[src/rtl/rca_pkg.sv]
// Shared helpers for the pipelined ripple-carry add/subtract unit.
// Latency: n/a (elaboration-time constants and checks only).
// Backpressure: n/a.
package rca_pkg;

  // Bits added by each pipeline stage.
  function automatic int chunk_bits(input int width, input int stages);
    return width / stages;
  endfunction

  // Legal geometry: 1..width stages, and the width splits evenly across them.
  function automatic bit geometry_ok(input int width, input int stages);
    return (stages >= 1) && (stages <= width) && ((width % stages) == 0);
  endfunction

endpackage

[src/rtl/rca_chunk.sv]
// Combinational W-bit ripple-carry adder slice, one per pipeline stage.
// Latency: 0 cycles (purely combinational).
// Backpressure: none; holds no state.
module rca_chunk
  import rca_pkg::*;
#(
  parameter int W = 16
) (
  input  logic [W-1:0] a,
  input  logic [W-1:0] b,
  input  logic         cin,
  output logic [W-1:0] sum,
  output logic         cout,
  output logic         cmsb
);

  logic [W:0] c;

  // Bit-serial ripple: c[i] is the carry into bit i.
  always_comb begin
    c    = '0;
    sum  = '0;
    c[0] = cin;
    for (int i = 0; i < W; i++) begin
      sum[i]   = a[i] ^ b[i] ^ c[i];
      c[i + 1] = (a[i] & b[i]) | (c[i] & (a[i] ^ b[i]));
    end
  end

  assign cout = c[W];
  // Carry into the MSB; only the top slice's value matters (signed overflow).
  assign cmsb = c[W-1];

endmodule

[src/rtl/rca_pipe.sv]
// Pipelined ripple-carry add/subtract, one CHUNK-bit slice per stage, carry registered between stages.
// Latency: STAGES cycles (accepted at edge N, out_valid after edge N+STAGES-1); 1 beat/cycle.
// Backpressure: ready_k = !valid_k || ready_{k+1}; bubbles collapse; in_ready is combinational from out_ready.
module rca_pipe
  import rca_pkg::*;
#(
  parameter int WIDTH  = 64,
  parameter int STAGES = 4
) (
  input  logic             clk,
  input  logic             rst,
  input  logic [WIDTH-1:0] a,
  input  logic [WIDTH-1:0] b,
  input  logic             cin,
  input  logic             sub,
  input  logic             in_valid,
  output logic             in_ready,
  output logic [WIDTH-1:0] sum,
  output logic             cout,
  output logic             ovf,
  output logic             out_valid,
  input  logic             out_ready
);

  localparam int CHUNK = chunk_bits(WIDTH, STAGES);

  if (!geometry_ok(WIDTH, STAGES)) begin : g_bad_geometry
    $error("rca_pipe: STAGES must be in 1..WIDTH and divide WIDTH evenly");
  end

  // Per-stage state. word_q packs {completed sum bits (top), pending A bits (bottom)}:
  // each stage shifts right by CHUNK and drops its slice result in at the top, so the
  // completed field grows and the pending field shrinks by CHUNK per stage.
  // pb_q carries the pending (already conditionally inverted) B bits, right-justified.
  logic [STAGES-1:0] vld;
  logic [STAGES-1:0] vin;
  logic [STAGES-1:0] rdy;
  logic [WIDTH-1:0]  word_q [STAGES];
  logic [WIDTH-1:0]  pb_q   [STAGES];
  logic              c_q    [STAGES];
  logic              ovf_q;

  // Stage inputs and slice results.
  logic [WIDTH-1:0]  in_w   [STAGES];
  logic [WIDTH-1:0]  in_b   [STAGES];
  logic              in_c   [STAGES];
  logic [WIDTH-1:0]  nxt_w  [STAGES];
  logic [CHUNK-1:0]  ch_sum [STAGES];
  logic              ch_cout[STAGES];
  logic              ch_cmsb[STAGES];

  // Stage inputs: stage 0 takes the ports (B inverted and carry forced for subtract),
  // later stages take the previous stage's registers.
  always_comb begin
    vin = '0;
    for (int k = 0; k < STAGES; k++) begin
      in_w[k] = '0;
      in_b[k] = '0;
      in_c[k] = 1'b0;
    end
    in_w[0] = a;
    in_b[0] = sub ? ~b : b;
    in_c[0] = sub | cin;
    vin[0]  = in_valid;
    for (int k = 1; k < STAGES; k++) begin
      in_w[k] = word_q[k-1];
      in_b[k] = pb_q[k-1];
      in_c[k] = c_q[k-1];
      vin[k]  = vld[k-1];
    end
  end

  // Ready chain from the output back to the input; an empty stage always accepts.
  always_comb begin
    logic r;
    r   = out_ready;
    rdy = '0;
    for (int k = STAGES - 1; k >= 0; k--) begin
      r      = !vld[k] || r;
      rdy[k] = r;
    end
  end

  for (genvar k = 0; k < STAGES; k++) begin : g_stage
    rca_chunk #(.W(CHUNK)) u_chunk (
      .a    (in_w[k][CHUNK-1:0]),
      .b    (in_b[k][CHUNK-1:0]),
      .cin  (in_c[k]),
      .sum  (ch_sum[k]),
      .cout (ch_cout[k]),
      .cmsb (ch_cmsb[k])
    );
    assign nxt_w[k] = (WIDTH'(ch_sum[k]) << (WIDTH - CHUNK)) | (in_w[k] >> CHUNK);
  end

  // Stage registers: advance where the stage is ready; hold (stable outputs) otherwise.
  always_ff @(posedge clk) begin
    if (rst) begin
      vld   <= '0;
      ovf_q <= 1'b0;
      for (int k = 0; k < STAGES; k++) begin
        word_q[k] <= '0;
        pb_q[k]   <= '0;
        c_q[k]    <= 1'b0;
      end
    end else begin
      for (int k = 0; k < STAGES; k++) begin
        if (rdy[k]) begin
          vld[k] <= vin[k];
          if (vin[k]) begin
            word_q[k] <= nxt_w[k];
            pb_q[k]   <= in_b[k] >> CHUNK;
            c_q[k]    <= ch_cout[k];
          end
        end
      end
      if (rdy[STAGES-1] && vin[STAGES-1]) begin
        ovf_q <= ch_cmsb[STAGES-1] ^ ch_cout[STAGES-1];
      end
    end
  end

  assign in_ready  = rdy[0];
  assign out_valid = vld[STAGES-1];
  assign sum       = word_q[STAGES-1];
  assign cout      = c_q[STAGES-1];
  assign ovf       = ovf_q;

endmodule
[config.mk]
export PLATFORM = ihp-sg13g2
export DESIGN_NAME = rca_pipe
export DESIGN_NICKNAME = d
export VERILOG_FILES = /design/src/rtl/rca_pkg.sv /design/src/rtl/rca_chunk.sv /design/src/rtl/rca_pipe.sv
export SDC_FILE = /design/constraint.sdc
export NUM_CORES = 1
export LEC_CHECK = 0
export ABC_AREA = 0
export BUFFER_PORTS_ARGS = -buffer_cell sg13g2_buf_4
export CORE_MARGIN = 20
export CORE_UTILIZATION = 45
export CTS_CLUSTER_SIZE = 5
export DETAILED_ROUTE_END_ITERATION = 10
export PLACE_DENSITY = 0.73
export SYNTH_ARGS = -nofsm -noshare
export SYNTH_HDL_FRONTEND = slang
export SYNTH_SLANG_ARGS = --single-unit
[constraint.sdc]
create_clock -name clk -period 4 [get_ports clk]
set_input_delay 0.2 -clock clk [delete_from_list [all_inputs] [get_ports clk]]
set_output_delay 0.2 -clock clk [all_outputs]
set_load 0.01 [all_outputs]
[ihp-sg13g2_excerpts/config.mk]
# Some lines of ihp-sg13g2/config.mk
# A value set with ?= is a default, which the design's own settings replace.
export DONT_USE_CELLS += \
sg13g2_lgcp_1 \
sg13g2_sighold \
sg13g2_slgcp_1 \
sg13g2_dfrbp_2
export IO_PLACER_V ?= Metal2
export IO_PLACER_H ?= Metal3
export CORE_MARGIN ?= 17.5
export PLACE_DENSITY ?= 0.65
export MIN_ROUTING_LAYER    ?= Metal2
export MAX_ROUTING_LAYER    ?= Metal5
[ihp-sg13g2_excerpts/tech.lef]
# Some lines of ihp-sg13g2/lef/sg13g2_tech.lef
LAYER Metal2
  TYPE ROUTING ;
  DIRECTION VERTICAL ;
  PITCH 0.48 ;
  WIDTH 0.20 ;
END Metal2
LAYER Metal3
  TYPE ROUTING ;
  DIRECTION HORIZONTAL ;
  PITCH 0.42 ;
  WIDTH 0.20 ;
END Metal3
LAYER Metal4
  TYPE ROUTING ;
  DIRECTION VERTICAL ;
  PITCH 0.48 ;
  WIDTH 0.20 ;
END Metal4
LAYER Metal5
  TYPE ROUTING ;
  DIRECTION HORIZONTAL ;
  PITCH 0.42 ;
  WIDTH 0.20 ;
END Metal5
# Some lines of ihp-sg13g2/lef/sg13g2_stdcell.lef
SITE CoreSite
  CLASS CORE ;
  SIZE 0.48 BY 3.78 ;
END CoreSite
[ihp-sg13g2_excerpts/setRC.tcl]
# Some lines of ihp-sg13g2/setRC.tcl
# Resistance in kohm and capacitance in pF, per um of wire. Final timing uses extracted values instead.
set_layer_rc -layer Metal2 -resistance 2.53519E-03 -capacitance 1.69121E-04
set_layer_rc -layer Metal3 -resistance 1.54329E-03 -capacitance 1.82832E-04
set_layer_rc -layer Metal4 -resistance 6.31424E-04 -capacitance 1.66454E-04
set_layer_rc -layer Metal5 -resistance 6.84051E-04 -capacitance 8.57431E-05
set_wire_rc -signal -resistance 2.07259E-03 -capacitance 1.73072E-04
set_wire_rc -clock -resistance 2.48603E-03 -capacitance 1.44812E-04
[ihp-sg13g2_excerpts/cells.lib]
/* Parts of the Liberty data used for synthesis and timing (excerpt, values as in the source).
   Cells: for some kinds of gate, the type with the most instances after synthesis of run 1. It also
   covers part of the worst setup path after synthesis of run 1. Delay tables are given for some
   arcs of that path. Of an arc's conditions, only those that set its delay on the path are kept.
   Everything else is left out. */
/* ihp-sg13g2/lib/sg13g2_stdcell_typ_1p20V_25C.lib */
library (sg13g2_stdcell_typ_1p20V_25C) {
  delay_model : table_lookup;
  capacitive_load_unit (1,pf);
  leakage_power_unit : "1pW";
  time_unit : "1ns";
  voltage_unit : "1V";
  input_threshold_pct_fall : 50;
  input_threshold_pct_rise : 50;
  nom_temperature : 25;
  nom_voltage : 1.2;
  output_threshold_pct_fall : 50;
  output_threshold_pct_rise : 50;
  slew_lower_threshold_pct_fall : 20;
  slew_lower_threshold_pct_rise : 20;
  slew_upper_threshold_pct_fall : 80;
  slew_upper_threshold_pct_rise : 80;
  operating_conditions (sg13g2_stdcell_typ_1p20V_25C) {
    process : 1;
    temperature : 25;
    voltage : 1.2;
  }
  lu_table_template (TIMING_DELAY_7x7ds1) {
    variable_1 : input_net_transition;
    variable_2 : total_output_net_capacitance;
  }
  cell (sg13g2_a221oi_1) {
    area : 14.5152;
    pin (Y) {
      direction : "output";
      function : "!((A1*A2)+(B1*B2)+C1)";
      max_capacitance : 0.3;
      timing () {
        related_pin : "B1";
        timing_sense : negative_unate;
        timing_type : combinational;
        when : "(A1 * !A2 * B2 * !C1)";
        cell_rise (TIMING_DELAY_7x7ds1) {
          index_1 ("0.0186, 0.0966, 0.174, 0.3294, 0.6408, 1.263, 2.5074");
          index_2 ("0.001, 0.0234, 0.039, 0.0648, 0.108, 0.18, 0.3");
          values ( \
            "0.0954356, 0.296232, 0.433787, 0.660945, 1.04095, 1.67418, 2.72955", \
            "0.122105, 0.32595, 0.464102, 0.691878, 1.0722, 1.70558, 2.76193", \
            "0.141586, 0.351917, 0.490416, 0.718543, 1.0994, 1.73289, 2.78956", \
            "0.169938, 0.40228, 0.54362, 0.772564, 1.15366, 1.78748, 2.84372", \
            "0.207464, 0.48954, 0.64349, 0.881386, 1.26593, 1.90095, 2.95675", \
            "0.254606, 0.618826, 0.801697, 1.06937, 1.4767, 2.12261, 3.17955", \
            "0.323366, 0.80188, 1.03714, 1.36095, 1.83484, 2.5348, 3.6255" \
          );
        }
      }
    }
    pin (A1) {
      direction : "input";
      capacitance : 0.00296655;
    }
    pin (A2) {
      direction : "input";
      capacitance : 0.00300247;
    }
    pin (B1) {
      direction : "input";
      capacitance : 0.00292453;
    }
    pin (B2) {
      direction : "input";
      capacitance : 0.00302059;
    }
    pin (C1) {
      direction : "input";
      capacitance : 0.0028559;
    }
  }
  cell (sg13g2_a22oi_1) {
    area : 10.8486;
    cell_leakage_power : 138.865;
    pin (Y) {
      direction : "output";
      function : "!((A1*A2)+(B1*B2))";
      max_capacitance : 0.3;
    }
    pin (A1) {
      direction : "input";
      capacitance : 0.00310361;
    }
    pin (A2) {
      direction : "input";
      capacitance : 0.00309569;
    }
    pin (B1) {
      direction : "input";
      capacitance : 0.00303787;
    }
    pin (B2) {
      direction : "input";
      capacitance : 0.00301539;
    }
  }
  cell (sg13g2_buf_1) {
    area : 7.2576;
    cell_leakage_power : 110.317;
    pin (X) {
      direction : "output";
      function : "A";
      max_capacitance : 0.3;
    }
    pin (A) {
      direction : "input";
      capacitance : 0.00226339;
    }
  }
  cell (sg13g2_buf_4) {
    area : 14.5152;
    pin (X) {
      direction : "output";
      function : "A";
      max_capacitance : 1.2;
      timing () {
        related_pin : "A";
        timing_sense : positive_unate;
        timing_type : combinational;
        cell_fall (TIMING_DELAY_7x7ds1) {
          index_1 ("0.0186, 0.0966, 0.174, 0.3294, 0.6408, 1.263, 2.5074");
          index_2 ("0.001, 0.0936, 0.156, 0.2592, 0.432, 0.72, 1.2");
          values ( \
            "0.0624446, 0.126646, 0.162059, 0.219971, 0.3164, 0.47678, 0.744084", \
            "0.0998451, 0.165055, 0.200625, 0.258456, 0.354944, 0.515315, 0.782426", \
            "0.124525, 0.191821, 0.227359, 0.285247, 0.381483, 0.541902, 0.809068", \
            "0.159644, 0.231784, 0.267445, 0.325087, 0.421314, 0.581694, 0.848629", \
            "0.206049, 0.287523, 0.324136, 0.381138, 0.476863, 0.636349, 0.903047", \
            "0.260422, 0.356317, 0.393672, 0.451581, 0.546171, 0.704788, 0.970741", \
            "0.316414, 0.433542, 0.476436, 0.536923, 0.632485, 0.792146, 1.05667" \
          );
        }
      }
    }
    pin (A) {
      direction : "input";
      capacitance : 0.00370215;
    }
  }
  cell (sg13g2_dfrbpq_1) {
    area : 48.9888;
    cell_leakage_power : 510.516;
    pin (Q) {
      direction : "output";
      function : "IQ";
      max_capacitance : 0.3;
    }
    pin (CLK) {
      direction : "input";
      capacitance : 0.00276968;
    }
    pin (D) {
      direction : "input";
      capacitance : 0.00141962;
    }
    pin (RESET_B) {
      direction : "input";
      capacitance : 0.00508666;
    }
    ff (IQ,IQN) {
      clear : "RESET_B'";
      clocked_on : "CLK";
      next_state : "D";
    }
  }
  cell (sg13g2_inv_1) {
    area : 5.4432;
    cell_leakage_power : 63.0032;
    pin (Y) {
      direction : "output";
      function : "!(A)";
      max_capacitance : 0.3;
    }
    pin (A) {
      direction : "input";
      capacitance : 0.00286745;
    }
  }
  cell (sg13g2_nand2b_2) {
    area : 14.5152;
    pin (Y) {
      direction : "output";
      function : "!(!A_N*B)";
      max_capacitance : 0.6;
      timing () {
        related_pin : "A_N";
        timing_sense : positive_unate;
        timing_type : combinational;
        cell_fall (TIMING_DELAY_7x7ds1) {
          index_1 ("0.0186, 0.0966, 0.174, 0.3294, 0.6408, 1.263, 2.5074");
          index_2 ("0.001, 0.0468, 0.078, 0.1296, 0.216, 0.36, 0.6");
          values ( \
            "0.0842136, 0.188233, 0.254974, 0.364938, 0.548765, 0.855287, 1.36588", \
            "0.122387, 0.226631, 0.293458, 0.40356, 0.587554, 0.894106, 1.40512", \
            "0.148539, 0.254066, 0.320917, 0.431082, 0.615266, 0.92166, 1.43262", \
            "0.18721, 0.295218, 0.362141, 0.472347, 0.656424, 0.963047, 1.47398", \
            "0.240283, 0.354225, 0.421262, 0.53126, 0.715459, 1.02227, 1.53309", \
            "0.305728, 0.43165, 0.497936, 0.608675, 0.79228, 1.09934, 1.60973", \
            "0.386684, 0.53154, 0.601177, 0.71073, 0.894434, 1.20021, 1.71059" \
          );
        }
      }
    }
    pin (A_N) {
      direction : "input";
      capacitance : 0.00219968;
    }
    pin (B) {
      direction : "input";
      capacitance : 0.00561566;
    }
  }
  cell (sg13g2_xnor2_1) {
    area : 14.5152;
    cell_leakage_power : 194.767;
    pin (Y) {
      direction : "output";
      function : "!(A^B)";
      max_capacitance : 0.3;
    }
    pin (A) {
      direction : "input";
      capacitance : 0.00562179;
    }
    pin (B) {
      direction : "input";
      capacitance : 0.00508831;
    }
  }
}
# --- The excerpt's cells in the synthesized netlist of run 1 ---
synth_cell_usage:
  columns: ["cell", "count", "area_um2"]
  rows:
  - ["inv_1", 374, 2035.8]
  - ["dfrbpq_1", 361, 17685.0]
  - ["a22oi_1", 352, 3818.7]
  - ["buf_1", 114, 827.4]
  - ["xnor2_1", 100, 1451.5]
  - ["a221oi_1", 13, 188.7]
  - ["buf_4", 9, 130.6]
  - ["nand2b_2", 1, 14.5]
  - ["types not in the excerpt (29)", 511, 5212.8]
  - ["all cells", 1835, 31364.9]

# --- Worst setup path after synthesis of run 1, arc by arc ---
# Ideal clock, no wire load.
synth_path_start:
  path_type: "input -> register"
  input_arrival_ns: 0.2000
synth_arcs:
  columns: ["cell", "arc", "edges", "input_slew_ns", "fanout", "load_pF", "arc_delay_ns"]
  rows:
  - ["buf_16", "A->X", "fall->fall", 0.0000, 6, 0.0195, 0.0576]
  - ["nand2b_2", "A_N->Y", "fall->fall", 0.0190, 2, 0.0114, 0.1082]
  - ["a21oi_2", "A2->Y", "fall->rise", 0.0494, 2, 0.0065, 0.0783]
  - ["o21ai_1", "A2->Y", "rise->fall", 0.0558, 3, 0.0087, 0.0848]
  - ["a221oi_1", "B1->Y", "fall->rise", 0.0724, 1, 0.0031, 0.1329]
  - ["nand4_1", "B->Y", "rise->fall", 0.1094, 1, 0.0036, 0.1213]
  - ["buf_4", "A->X", "fall->fall", 0.0865, 6, 0.0261, 0.1126]
  - ["a221oi_1", "B1->Y", "fall->rise", 0.0366, 2, 0.0080, 0.1650]
  - ["a21oi_2", "A1->Y", "rise->fall", 0.1691, 6, 0.0184, 0.1291]
  - ["nor4_1", "B->Y", "fall->rise", 0.0950, 1, 0.0057, 0.1918]
  - ["nor4_2", "C->Y", "rise->fall", 0.1596, 5, 0.0173, 0.1006]
  - ["nand3_1", "C->Y", "fall->rise", 0.0708, 1, 0.0031, 0.0586]
  - ["nand3_1", "B->Y", "rise->fall", 0.0427, 1, 0.0036, 0.0770]
  - ["buf_4", "A->X", "fall->fall", 0.0623, 5, 0.0172, 0.0947]
  - ["a21o_2", "B1->X", "fall->fall", 0.0296, 1, 0.0029, 0.1238]
  - ["nand4_1", "C->Y", "fall->rise", 0.0307, 1, 0.0014, 0.0395]
synth_capture:
  t_arrival_ns: 1.8759
  required_ns: 3.8773
  path_slack_ns: 2.0014

==> impl_metrics.py, run 1 <==
metrics = {
    "run_status": {
        "status": "finished, violations left",
        "violations": "fanout limit",
    },
    "sta": {
        "period_share": 0.5651,
        "worst_pin_slew_ps": 564.9,
        "rsz0062_at_grt": "false",
        "maxSlewHeadroom": 0.7747,
        "setup_viol": 0,
        "fmax_mhz": 442.4,
        "fanout_violations": 1,
        "hold_violations": 0,
        "post-route-min-period_ps": 2261,
        "fin_tns_setup_ps": 0,
        "final_max_slew_viol_count": 0,
        "finClkSkew_ps": 9.166,
        "setup_ws_ps": 1739,
        "whs_ps": 36.79,
    },
    "worst_setup_path": {
        "worstSetupPathType": "reg -> reg",
        "max_stage_delay_ps": 290,
        "crit_required_ps": 4270,
        "worstRegToRegCells": 13,
        "end_kind": "flop",
        "cp-start-kind": "flop",
        "cp_cell_sequence": "o21ai_1, a21o_1, nand3_1, a221oi_1, or2_1, a221oi_1, a221oi_1, nor4_2, a21oi_1, o21ai_1, a21oi_1, xnor2_1, o21ai_1",
        "r2r-end": "word_q[2][63]",
        "endpoint": "word_q[2][63]",
        "path_delay_family": "compound AO/OA/AOI/OAI gates",
        "crit_slowest_cell": "nor4_2",
        "critPathMaxFanout": 4,
        "regToRegStartpoint": "pb_q[0][48]",
        "critical_path_depth": 13,
        "worstPathArrival_ps": 2530,
        "cp-startpoint": "pb_q[0][48]",
        "path_buf_inv": 0,
        "rrSetupSlack_ps": 1740,
    },
    "clock_network": {
        "cts_made_buffers": 90,
        "clock_latency_ps": 400,
        "cts_tree": "done",
        "clock-sinks": 361,
        "clock_path_buffers": 3,
        "clock-root-buffer": "buf_8",
        "clk_pin_slew_ps": 20,
        "cts_max_level": 4,
    },
    "pwr": {
        "p_leak_uw": 1.990,
        "power.density_nw_per_um2": 248.0,
        "peakVddDrop_uv": 5262,
    },
    "floorplanning": {
        "dieArea_sq_um": 92460,
        "core-area_sq_um": 68730,
        "nWellTaps": 0,
        "ioPinCount": 202,
        "num_rows": 69,
        "die_w_um": 304.1,
        "initial_core_util": 0.4565,
        "die_y_um": 304.1,
    },
    "global_routing": {
        "grt_usage": 0.08614,
        "busiest_layer": "Metal2",
        "grt_max_degree": 17,
        "grt.overflow.total": 0,
        "metal3_usage": 0.1282,
        "metal4_usage": 0.0006428,
        "grt_pass1_wl_um": 95990,
        "grt_pass1_vias": 14164,
        "antenna_found_initial": 0,
        "metal2_usage": 0.2260,
    },
    "drt": {
        "drc": 0,
        "avgRoutedWirePerCell_um": 23.97,
        "vias_per_cell": 5.414,
        "drt_wl_total_um": 61420,
        "drt-initial-drc-count": 766,
        "num_vias": 13870,
        "ant_nets": 0,
        "first_pass_iters": 5,
    },
    "finish": {
        "nets": 2689,
        "syn2layout_area_growth_pct": 34.66,
        "mostFrequentLayoutCell": "inv_1",
        "antennaDiodeCount": 0,
        "drive_above_1_share": 0.1222,
        "layout_common_cells": "inv_1 (375), dfrbpq_1 (361), tiehi (361)",
    },
    "yosys": {
        "synth_comb_area_leader": "compound AO/OA/AOI/OAI gates",
        "syn-cell-area_sq_um": 31380,
        "synth_compound_area_frac": 0.1709,
        "synth_xor_area_frac": 0.08145,
        "synth-seq-area-share": 0.5638,
        "netlist_instances": 1835,
        "synth_simple_gate_area_frac": 0.07821,
        "synth_ff_type": "dfrbpq_1",
        "synth_mux_area_frac": 0.001735,
        "yosys_warnings": 1,
        "ys_seq_elements": 361,
        "synth_cell_types": 37,
        "syn_avg_cell_area_sq_um": 17.10,
    },
    "placement": {
        "gp_congestion": 0.5320,
        "post-place-ws_ps": 1397,
        "post-dp-hpwl_um": 46570,
        "port_buffers": 201,
    },
    "run": {
        "cap_violations": 0,
    },
    "worst_hold_path": {
        "hp-class": "in -> reg",
    },
}
[worst register-to-register path, stage delays in order, from the launching register on]
cell and delay (ps):
dfrbpq_1 210, o21ai_1 100, a21o_1 150, nand3_1 80, a221oi_1 110, or2_1 150
a221oi_1 280, a221oi_1 170, nor4_2 290, a21oi_1 80, o21ai_1 180, a21oi_1 140
xnor2_1 120, o21ai_1 90
[area by class of cell]
cell class,count,area [sq um]
Fill cell,3352,26480
Clock inverter,1,5.443
Inverter,375,2043
Sequential cell,361,17690
Timing Repair Buffer,404,5062
Multi-Input combinational cell,962,10440
Tie cell,361,2620
Clock buffer,98,4402
[registers in the layout (all words and copies together), names as in the netlist]
signal / cells
pb_q: 96
word_q: 256
ovf: 1
vld: 4
c_q: 4
[cells in the mapped netlist (22+ instances only)]
| master | number | share of area |
|---|---|---|
| xnor2_1 | 100 | 0.046 |
| or2_1 | 24 | 0.0069 |
| a21oi_1 | 41 | 0.012 |
| nor2_1 | 60 | 0.014 |
| buf_1 | 114 | 0.026 |
| xor2_1 | 76 | 0.035 |
| o21ai_1 | 71 | 0.021 |
| inv_1 | 374 | 0.065 |
| a21o_1 | 22 | 0.0089 |
| dfrbpq_1 | 361 | 0.56 |
| a22oi_1 | 352 | 0.12 |
| nand2_1 | 72 | 0.017 |
[per-layer routing]
layer	up-vias	routed length (um)	part of all wire
Metal4	2	1317	0.021
Metal1	7507	-	-
Metal5	-	14	0.00023
Metal3	253	24840	0.40
Metal2	6108	35250	0.57
[worst min path at each step]
stage | startpoint | to | slack, ps | cells after the start
floorplan | word_q[0][62] | word_q[0][62] | 260 | 2
global placement | word_q[0][57] | word_q[0][57] | 280 | 2
detailed placement | word_q[0][57] | word_q[0][57] | 280 | 2
CTS | b[21] | pb_q[0][5] | 8 | 4
global route | b[29] | pb_q[0][13] | 0.2 | 4
finish | b[19] | pb_q[0][3] | 40 | 4
[where the power goes]
group	total [uW]	internal [uW]	switching [uW]
sequential	5110	5050	60.7
clock	4840	3510	1330
combinational	533	245	287
[what timing repair did]
item / in CTS / in global routing
setup buffers: 0 / 0
hold buffers: 72 / 2
hold endpoints to repair: 71 / 2
resized for setup: 0 / 0
[cells by family (layout without fill, tap and decap cells)]
logic type,Yosys count,count (layout)
buf+inv,511,878
other cells,1,361
xor+xnor,176,176
flops,361,361
simple gates,280,280
mux,3,3
compound gates,503,503
[per-stage QoR]
step           cell area, sq um  utilization  cells  total power, uW
2_1_floorplan             33990            -   2195             5450
3_3_place_gp              36640       0.5331   2389             5597
3_5_place_dp              36640       0.5331   2389             5616
4_1_cts                   42220       0.6143   2560            10520
5_1_grt                   42250       0.6148   2562            10740
6_report                  42250       0.6148   2562            10480
(Power assumes the default switching activity.)
==> inputs of run 2 (changes only) <==
--- a/config.mk
+++ b/config.mk
@@ -11,7 +11,7 @@
 export CORE_UTILIZATION = 45
 export CTS_CLUSTER_SIZE = 5
 export DETAILED_ROUTE_END_ITERATION = 10
-export PLACE_DENSITY = 0.73
+export PLACE_DENSITY = 0.75
 export SYNTH_ARGS = -nofsm -noshare
 export SYNTH_HDL_FRONTEND = slang
 export SYNTH_SLANG_ARGS = --single-unit
==> constraint.sdc (replaced) <==
create_clock -name clk -period 1.8 [get_ports clk]
set_input_delay 0.09 -clock clk [delete_from_list [all_inputs] [get_ports clk]]
set_output_delay 0.09 -clock clk [all_outputs]
set_load 0.01 [all_outputs]
==> run 2 against run 1 <==
  * The run ends with fanout limit, setup timing unresolved
  * Register-to-register slack got worse by 2100 ps
  * Cell count up 8.8%
  * Worst setup slack got worse by 2100 ps
  * Design area is 5.7% higher
  * Global-route usage rose by 0.80 points
  * Non-clock buffer count rose by 222
  * Fmax up 5.6%
  * Largest cell class unchanged
==> impl_metrics.py, run 2 (synthesis results as in run 1) <==
metrics = {
    "sta": {
        "fin_tns_setup_ps": -3318,
        "final_max_slew_viol_count": 0,
        "maxSlewHeadroom": 0.8386,
        "worst_pin_slew_ps": 404.7,
        "fmax_mhz": 467.1,
        "rsz0062_at_grt": "true",
        "setup_viol": 20,
        "period_share": 1.189,
        "post-route-min-period_ps": 2141,
        "finClkSkew_ps": 17.95,
        "fanout_violations": 1,
        "hold_violations": 0,
        "setup_ws_ps": -341.1,
    },
    "clock_network": {
        "clock-root-buffer": "buf_8",
        "clock-sinks": 361,
        "clk_pin_slew_ps": 20,
        "cts_max_level": 4,
        "cts_tree": "done",
        "cts_made_buffers": 90,
        "clock_latency_ps": 410,
        "clock_path_buffers": 3,
    },
    "run": {
        "cap_violations": 0,
    },
    "placement": {
        "port_buffers": 201,
        "post-dp-hpwl_um": 48780,
        "gp_congestion": 0.5241,
        "placed_cell_area_sq_um": 38070,
    },
    "floorplanning": {
        "initial_core_util": 0.4565,
        "die_y_um": 304.1,
        "core-area_sq_um": 68730,
        "num_rows": 69,
        "nWellTaps": 0,
        "die_w_um": 304.1,
        "dieArea_sq_um": 92460,
        "ioPinCount": 202,
    },
    "pwr": {
        "peakVddDrop_uv": 11230,
        "p_leak_uw": 1.898,
        "power.density_nw_per_um2": 526.8,
    },
    "worst_setup_path": {
        "worstPathArrival_ps": 2430,
        "worstRegToRegCells": 16,
        "end_kind": "flop",
        "cp-startpoint": "c_q[1]",
        "cp-start-kind": "flop",
        "regToRegStartpoint": "c_q[1]",
        "crit_required_ps": 2090,
        "worstSetupPathType": "reg -> reg",
        "critPathMaxFanout": 4,
        "rrSetupSlack_ps": -340,
        "endpoint": "word_q[2][61]",
        "r2r-end": "word_q[2][61]",
    },
    "worst_hold_path": {
        "hp-class": "in -> reg",
    },
    "finish": {
        "nets": 2911,
        "largest_reg_flops": 256,
        "final_area_sq_um": 44680,
        "reg_top3": "word_q x256, pb_q x96",
        "regMostFlops": "word_q",
        "layout_common_cells": "inv_1 (375), tiehi (361), dfrbpq_1 (353)",
        "drive_above_1_share": 0.1471,
        "antennaDiodeCount": 0,
        "fin_util": 0.6501,
        "syn2layout_area_growth_pct": 42.40,
        "fillers": 3107,
        "mostFrequentLayoutCell": "inv_1",
    },
    "run_status": {
        "status": "finished, violations left",
        "violations": "fanout limit, setup timing",
    },
    "drt": {
        "first_pass_iters": 4,
        "drc": 0,
        "wl_metal3_um": 26560,
        "wl_metal4_um": 2464,
        "avgRoutedWirePerCell_um": 24.21,
        "ant_nets": 0,
        "vias_per_cell": 5.419,
        "drt-metal2-wl_um": 38460,
        "num_vias": 15103,
        "drt-initial-drc-count": 792,
        "drt_wl_total_um": 67480,
    },
    "global_routing": {
        "busiest_layer": "Metal2",
        "grt_usage": 0.09415,
        "grt_pass1_vias": 15069,
        "grt_max_degree": 17,
        "metal4_usage": 0.001561,
        "metal3_usage": 0.1350,
        "metal2_usage": 0.2525,
        "grt.overflow.total": 0,
        "grt_pass1_wl_um": 104100,
        "antenna_found_initial": 0,
    },
}
[run 2: cell count changes in the layout (fill, tap and decap cells not counted), sizes merged]
cell	delta
buf	+192
dlygate4sd3	+33
[run 2: layer usage]
metal,vias to the layer above,part of all wire
Metal1,7962,-
Metal2,6722,0.57
Metal3,419,0.39
Metal4,0,0.037
Metal5,-,0
[run 2: where the power goes]
part | internal (uW) | total [uW] | switching (uW)
combinational | 666 | 1370 | 707
clock | 7820 | 10800 | 3000
sequential | 11200 | 11300 | 131
[run 2: worst min path at each step]
stage | start | end | slack, ps | cells past startpoint
floorplan | in_valid | vld[0] | 190 | 2
global placement | a[37] | word_q[0][21] | 260 | 3
detailed placement | a[51] | word_q[0][35] | 270 | 3
CTS | a[12] | word_q[0][61] | 3 | 5
global route | a[12] | word_q[0][61] | 9 | 5
finish | b[11] | word_q[0][59] | 30 | 5
[run 2: stage by stage]
| stage | power (uW) | cells | hold WS (ps) | setup slack, ps |
|---|---|---|---|---|
| floorplan | 12120 | 2195 | 193.3 | -53.27 |
| CTS | 23570 | 2780 | 2.583 | -182.6 |
| finish | 23540 | 2787 | 31.34 | -341.1 |
| detailed placement | 12590 | 2538 | 267.7 | -398.6 |
| global route | 24100 | 2787 | 8.616 | -435.9 |
| global placement | 12540 | 2538 | 264.1 | -331.3 |
[run 2: critical path, stage by stage, from the launching register on]
cell	delay, ps
dfrbpq_2	200
o21ai_1	80
a21o_1	140
nand3_1	70
buf_1	80
a221oi_1	100
or3_1	170
a221oi_1	220
a221oi_1	160
nor4_2	200
buf_2	140
buf_2	80
a21o_1	110
o21ai_1	60
xnor2_1	110
a22oi_1	80
inv_1	40
[run 2: layout make-up]
class,count,area [sq um],share of cell area
flip-flops and latches,361,17700,0.3961
clock inverters,1,5.443,0.0001218
tie cells,361,2620,0.05863
clock buffers,101,4424,0.09900
repair buffers,626,7319,0.1638
multi-input cells,962,10570,0.2366
inverters,375,2043,0.04572
[run 2: what timing repair did]
item / 4_1_cts / 5_1_grt
endpoints found under the hold margin: 106 / 0
endpoints found under the setup margin: 73 / 28
hold buffers: 107 / 0
pin swaps: 53 / 35
gates resized for setup: 21 / 16
setup buffers: 35 / 20
==> inputs of run 3 (changes only) <==
--- a/config.mk
+++ b/config.mk
@@ -9,6 +9,7 @@
 export BUFFER_PORTS_ARGS = -buffer_cell sg13g2_buf_4
 export CORE_MARGIN = 20
 export CORE_UTILIZATION = 45
+export CTS_BUF_LIST = sg13g2_buf_8
 export CTS_CLUSTER_SIZE = 5
 export DETAILED_ROUTE_END_ITERATION = 10
 export PLACE_DENSITY = 0.75
==> run 3 against run 2 <==
  * The run still ends with fanout limit, setup timing unresolved
  * Clock skew shrank 1.6 ps
  * Non-clock buffer count shrank 14
  * Utilization shrank 3.2 points
  * Design area shrank 4.9%
  * Critical path type unchanged
  * Largest cell class unchanged
  * Highest routed layer unchanged
==> impl_metrics.py, run 3 (synthesis results as in run 1) <==
metrics = {
    "clock_network": {
        "cts_made_buffers": 90,
        "clock_latency_ps": 350,
        "clock-root-buffer": "buf_8",
        "cts_max_level": 4,
        "cts_tree": "done",
        "clock-sinks": 361,
        "clock_path_buffers": 3,
        "clk_pin_slew_ps": 30,
    },
    "sta": {
        "rsz0062_at_grt": "true",
        "final_max_slew_viol_count": 0,
        "post-route-min-period_ps": 2035,
        "setup_ws_ps": -235.5,
        "hold_violations": 0,
        "maxSlewHeadroom": 0.8387,
        "worst_pin_slew_ps": 404.5,
        "period_share": 1.131,
        "fanout_violations": 1,
        "setup_viol": 18,
        "fmax_mhz": 491.3,
        "finClkSkew_ps": 16.36,
        "whs_ps": 42.24,
    },
    "placement": {
        "gp_congestion": 0.5241,
        "post-place-ws_ps": -398.6,
        "post-dp-hpwl_um": 48780,
        "placed_cell_area_sq_um": 38070,
        "port_buffers": 201,
    },
    "finish": {
        "fin_util": 0.6180,
        "layout_common_cells": "inv_1 (378), tiehi (361), dfrbpq_1 (354)",
        "antennaDiodeCount": 0,
        "largest_reg_flops": 256,
        "reg_top3": "word_q x256, pb_q x96",
        "nets": 2897,
        "final_area_sq_um": 42480,
        "drive_above_1_share": 0.1479,
        "regMostFlops": "word_q",
        "mostFrequentLayoutCell": "inv_1",
        "syn2layout_area_growth_pct": 35.36,
    },
    "worst_setup_path": {
        "crit_slowest_cell": "nor4_2",
        "crit_required_ps": 2020,
        "end_kind": "flop",
        "critPathMaxFanout": 4,
        "regToRegStartpoint": "pb_q[0][0]",
        "r2r-end": "word_q[1][63]",
        "worstRegToRegCells": 15,
        "cp_cell_sequence": "a21oi_2, nor3_2, a221oi_1, buf_2, nor4_2, nor4_2, nor4_2, a21o_1, nand4_1, nand3_1, o21ai_1, o21ai_1, buf_2, xnor2_1, o21ai_1",
        "rrSetupSlack_ps": -240,
        "max_stage_delay_ps": 220,
        "cp-start-kind": "flop",
        "worstPathArrival_ps": 2250,
        "worstSetupPathType": "reg -> reg",
    },
    "run_status": {
        "status": "finished, violations left",
        "violations": "fanout limit, setup timing",
    },
    "drt": {
        "drc": 0,
        "ant_nets": 0,
        "first_pass_iters": 4,
        "drt-metal2-wl_um": 36640,
        "wl_metal3_um": 26180,
        "drt-initial-drc-count": 598,
        "vias_per_cell": 5.311,
        "drt_wl_total_um": 64700,
        "avgRoutedWirePerCell_um": 23.33,
        "num_vias": 14728,
        "wl_metal4_um": 1881,
    },
    "global_routing": {
        "grt_pass1_vias": 14776,
        "busiest_layer": "Metal2",
        "grt.overflow.total": 0,
        "grt_max_degree": 17,
        "antenna_found_initial": 0,
        "grt_usage": 0.08935,
        "metal2_usage": 0.2342,
        "grt_pass1_wl_um": 99420,
        "metal4_usage": 0.001240,
        "metal3_usage": 0.1326,
    },
    "floorplanning": {
        "num_rows": 69,
        "nWellTaps": 0,
        "ioPinCount": 202,
        "die_w_um": 304.1,
        "core-area_sq_um": 68730,
        "die_y_um": 304.1,
        "dieArea_sq_um": 92460,
        "initial_core_util": 0.4565,
    },
    "worst_hold_path": {
        "worstHoldStart": "b[62]",
        "min_delay_worst_endpoint": "pb_q[0][46]",
        "min_path_cells": 4,
        "hp-class": "in -> reg",
    },
    "pwr": {
        "power.density_nw_per_um2": 447.6,
        "p_leak_uw": 1.950,
        "peakVddDrop_uv": 12800,
    },
    "run": {
        "cap_violations": 0,
    },
}
[run 3: cell count changes in the layout (fill, tap and decap cells not counted), sizes merged]
cell,previous run,this run
buf,620,613
dlygate4sd3,107,97
inv,376,379
[run 3: per-layer routing]
| layer | part of all wire | vias up |
|---|---|---|
| Metal1 | - | 7922 |
| Metal2 | 0.57 | 6486 |
| Metal3 | 0.40 | 320 |
| Metal4 | 0.029 | 0 |
| Metal5 | 0 | - |
[run 3: where the power goes]
part	internal, uW	switching (uW)
registers	11200	129
clock network	3980	2340
logic	662	696
total	15800	3160
[run 3: worst max-delay path: cells and delay by family (launching register included)]
family | cells | cell delay, ps
buf+inv | 2 | 240
flops | 1 | 200
simple gates | 6 | 910
xor+xnor | 1 | 100
compound gates | 6 | 480
[run 3: cell type report]
| class | instances | area, sq um |
|---|---|---|
| repair buffers | 612 | 7180 |
| tie cells | 361 | 2620 |
| clock inverters | 4 | 21.77 |
| inverters | 375 | 2043 |
| clock buffers | 98 | 2312 |
| fillers | 3364 | 26260 |
| multi-input cells | 962 | 10600 |
| flip-flops and latches | 361 | 17700 |
[run 3: how the worst max path moves through the flow]
| stage | from | cells after the start | slack, ps | end |
|---|---|---|---|---|
| after floorplan | a[0] | 16 | -50 | word_q[0][63] |
| after global placement | a[0] | 15 | -330 | word_q[0][63] |
| after detailed placement | a[0] | 15 | -400 | word_q[0][62] |
| after CTS | c_q[1] | 14 | -190 | word_q[2][62] |
| after global routing | c_q[1] | 13 | -420 | word_q[2][63] |
| final | pb_q[0][0] | 15 | -240 | word_q[1][63] |
[run 3: metrics by stage]
stage / std cells / total power [uW] / setup TNS, ps
final: 2773 / 19010 / -2457
after global routing: 2773 / 19560 / -5600
after CTS: 2756 / 19020 / -2050
after detailed placement: 2538 / 12590 / -6198
after global placement: 2538 / 12540 / -4099
after floorplan: 2195 / 12120 / -155.3
[run 3: repair_timing]
action                                  4_1_cts  5_1_grt
setup buffers                                33       11
gates cloned                                  0        0
endpoints found under the setup margin       69       34
hold buffers                                 84       13
pin swaps                                    49       27
resized for setup                            19       20
endpoints found under the hold margin        84       12
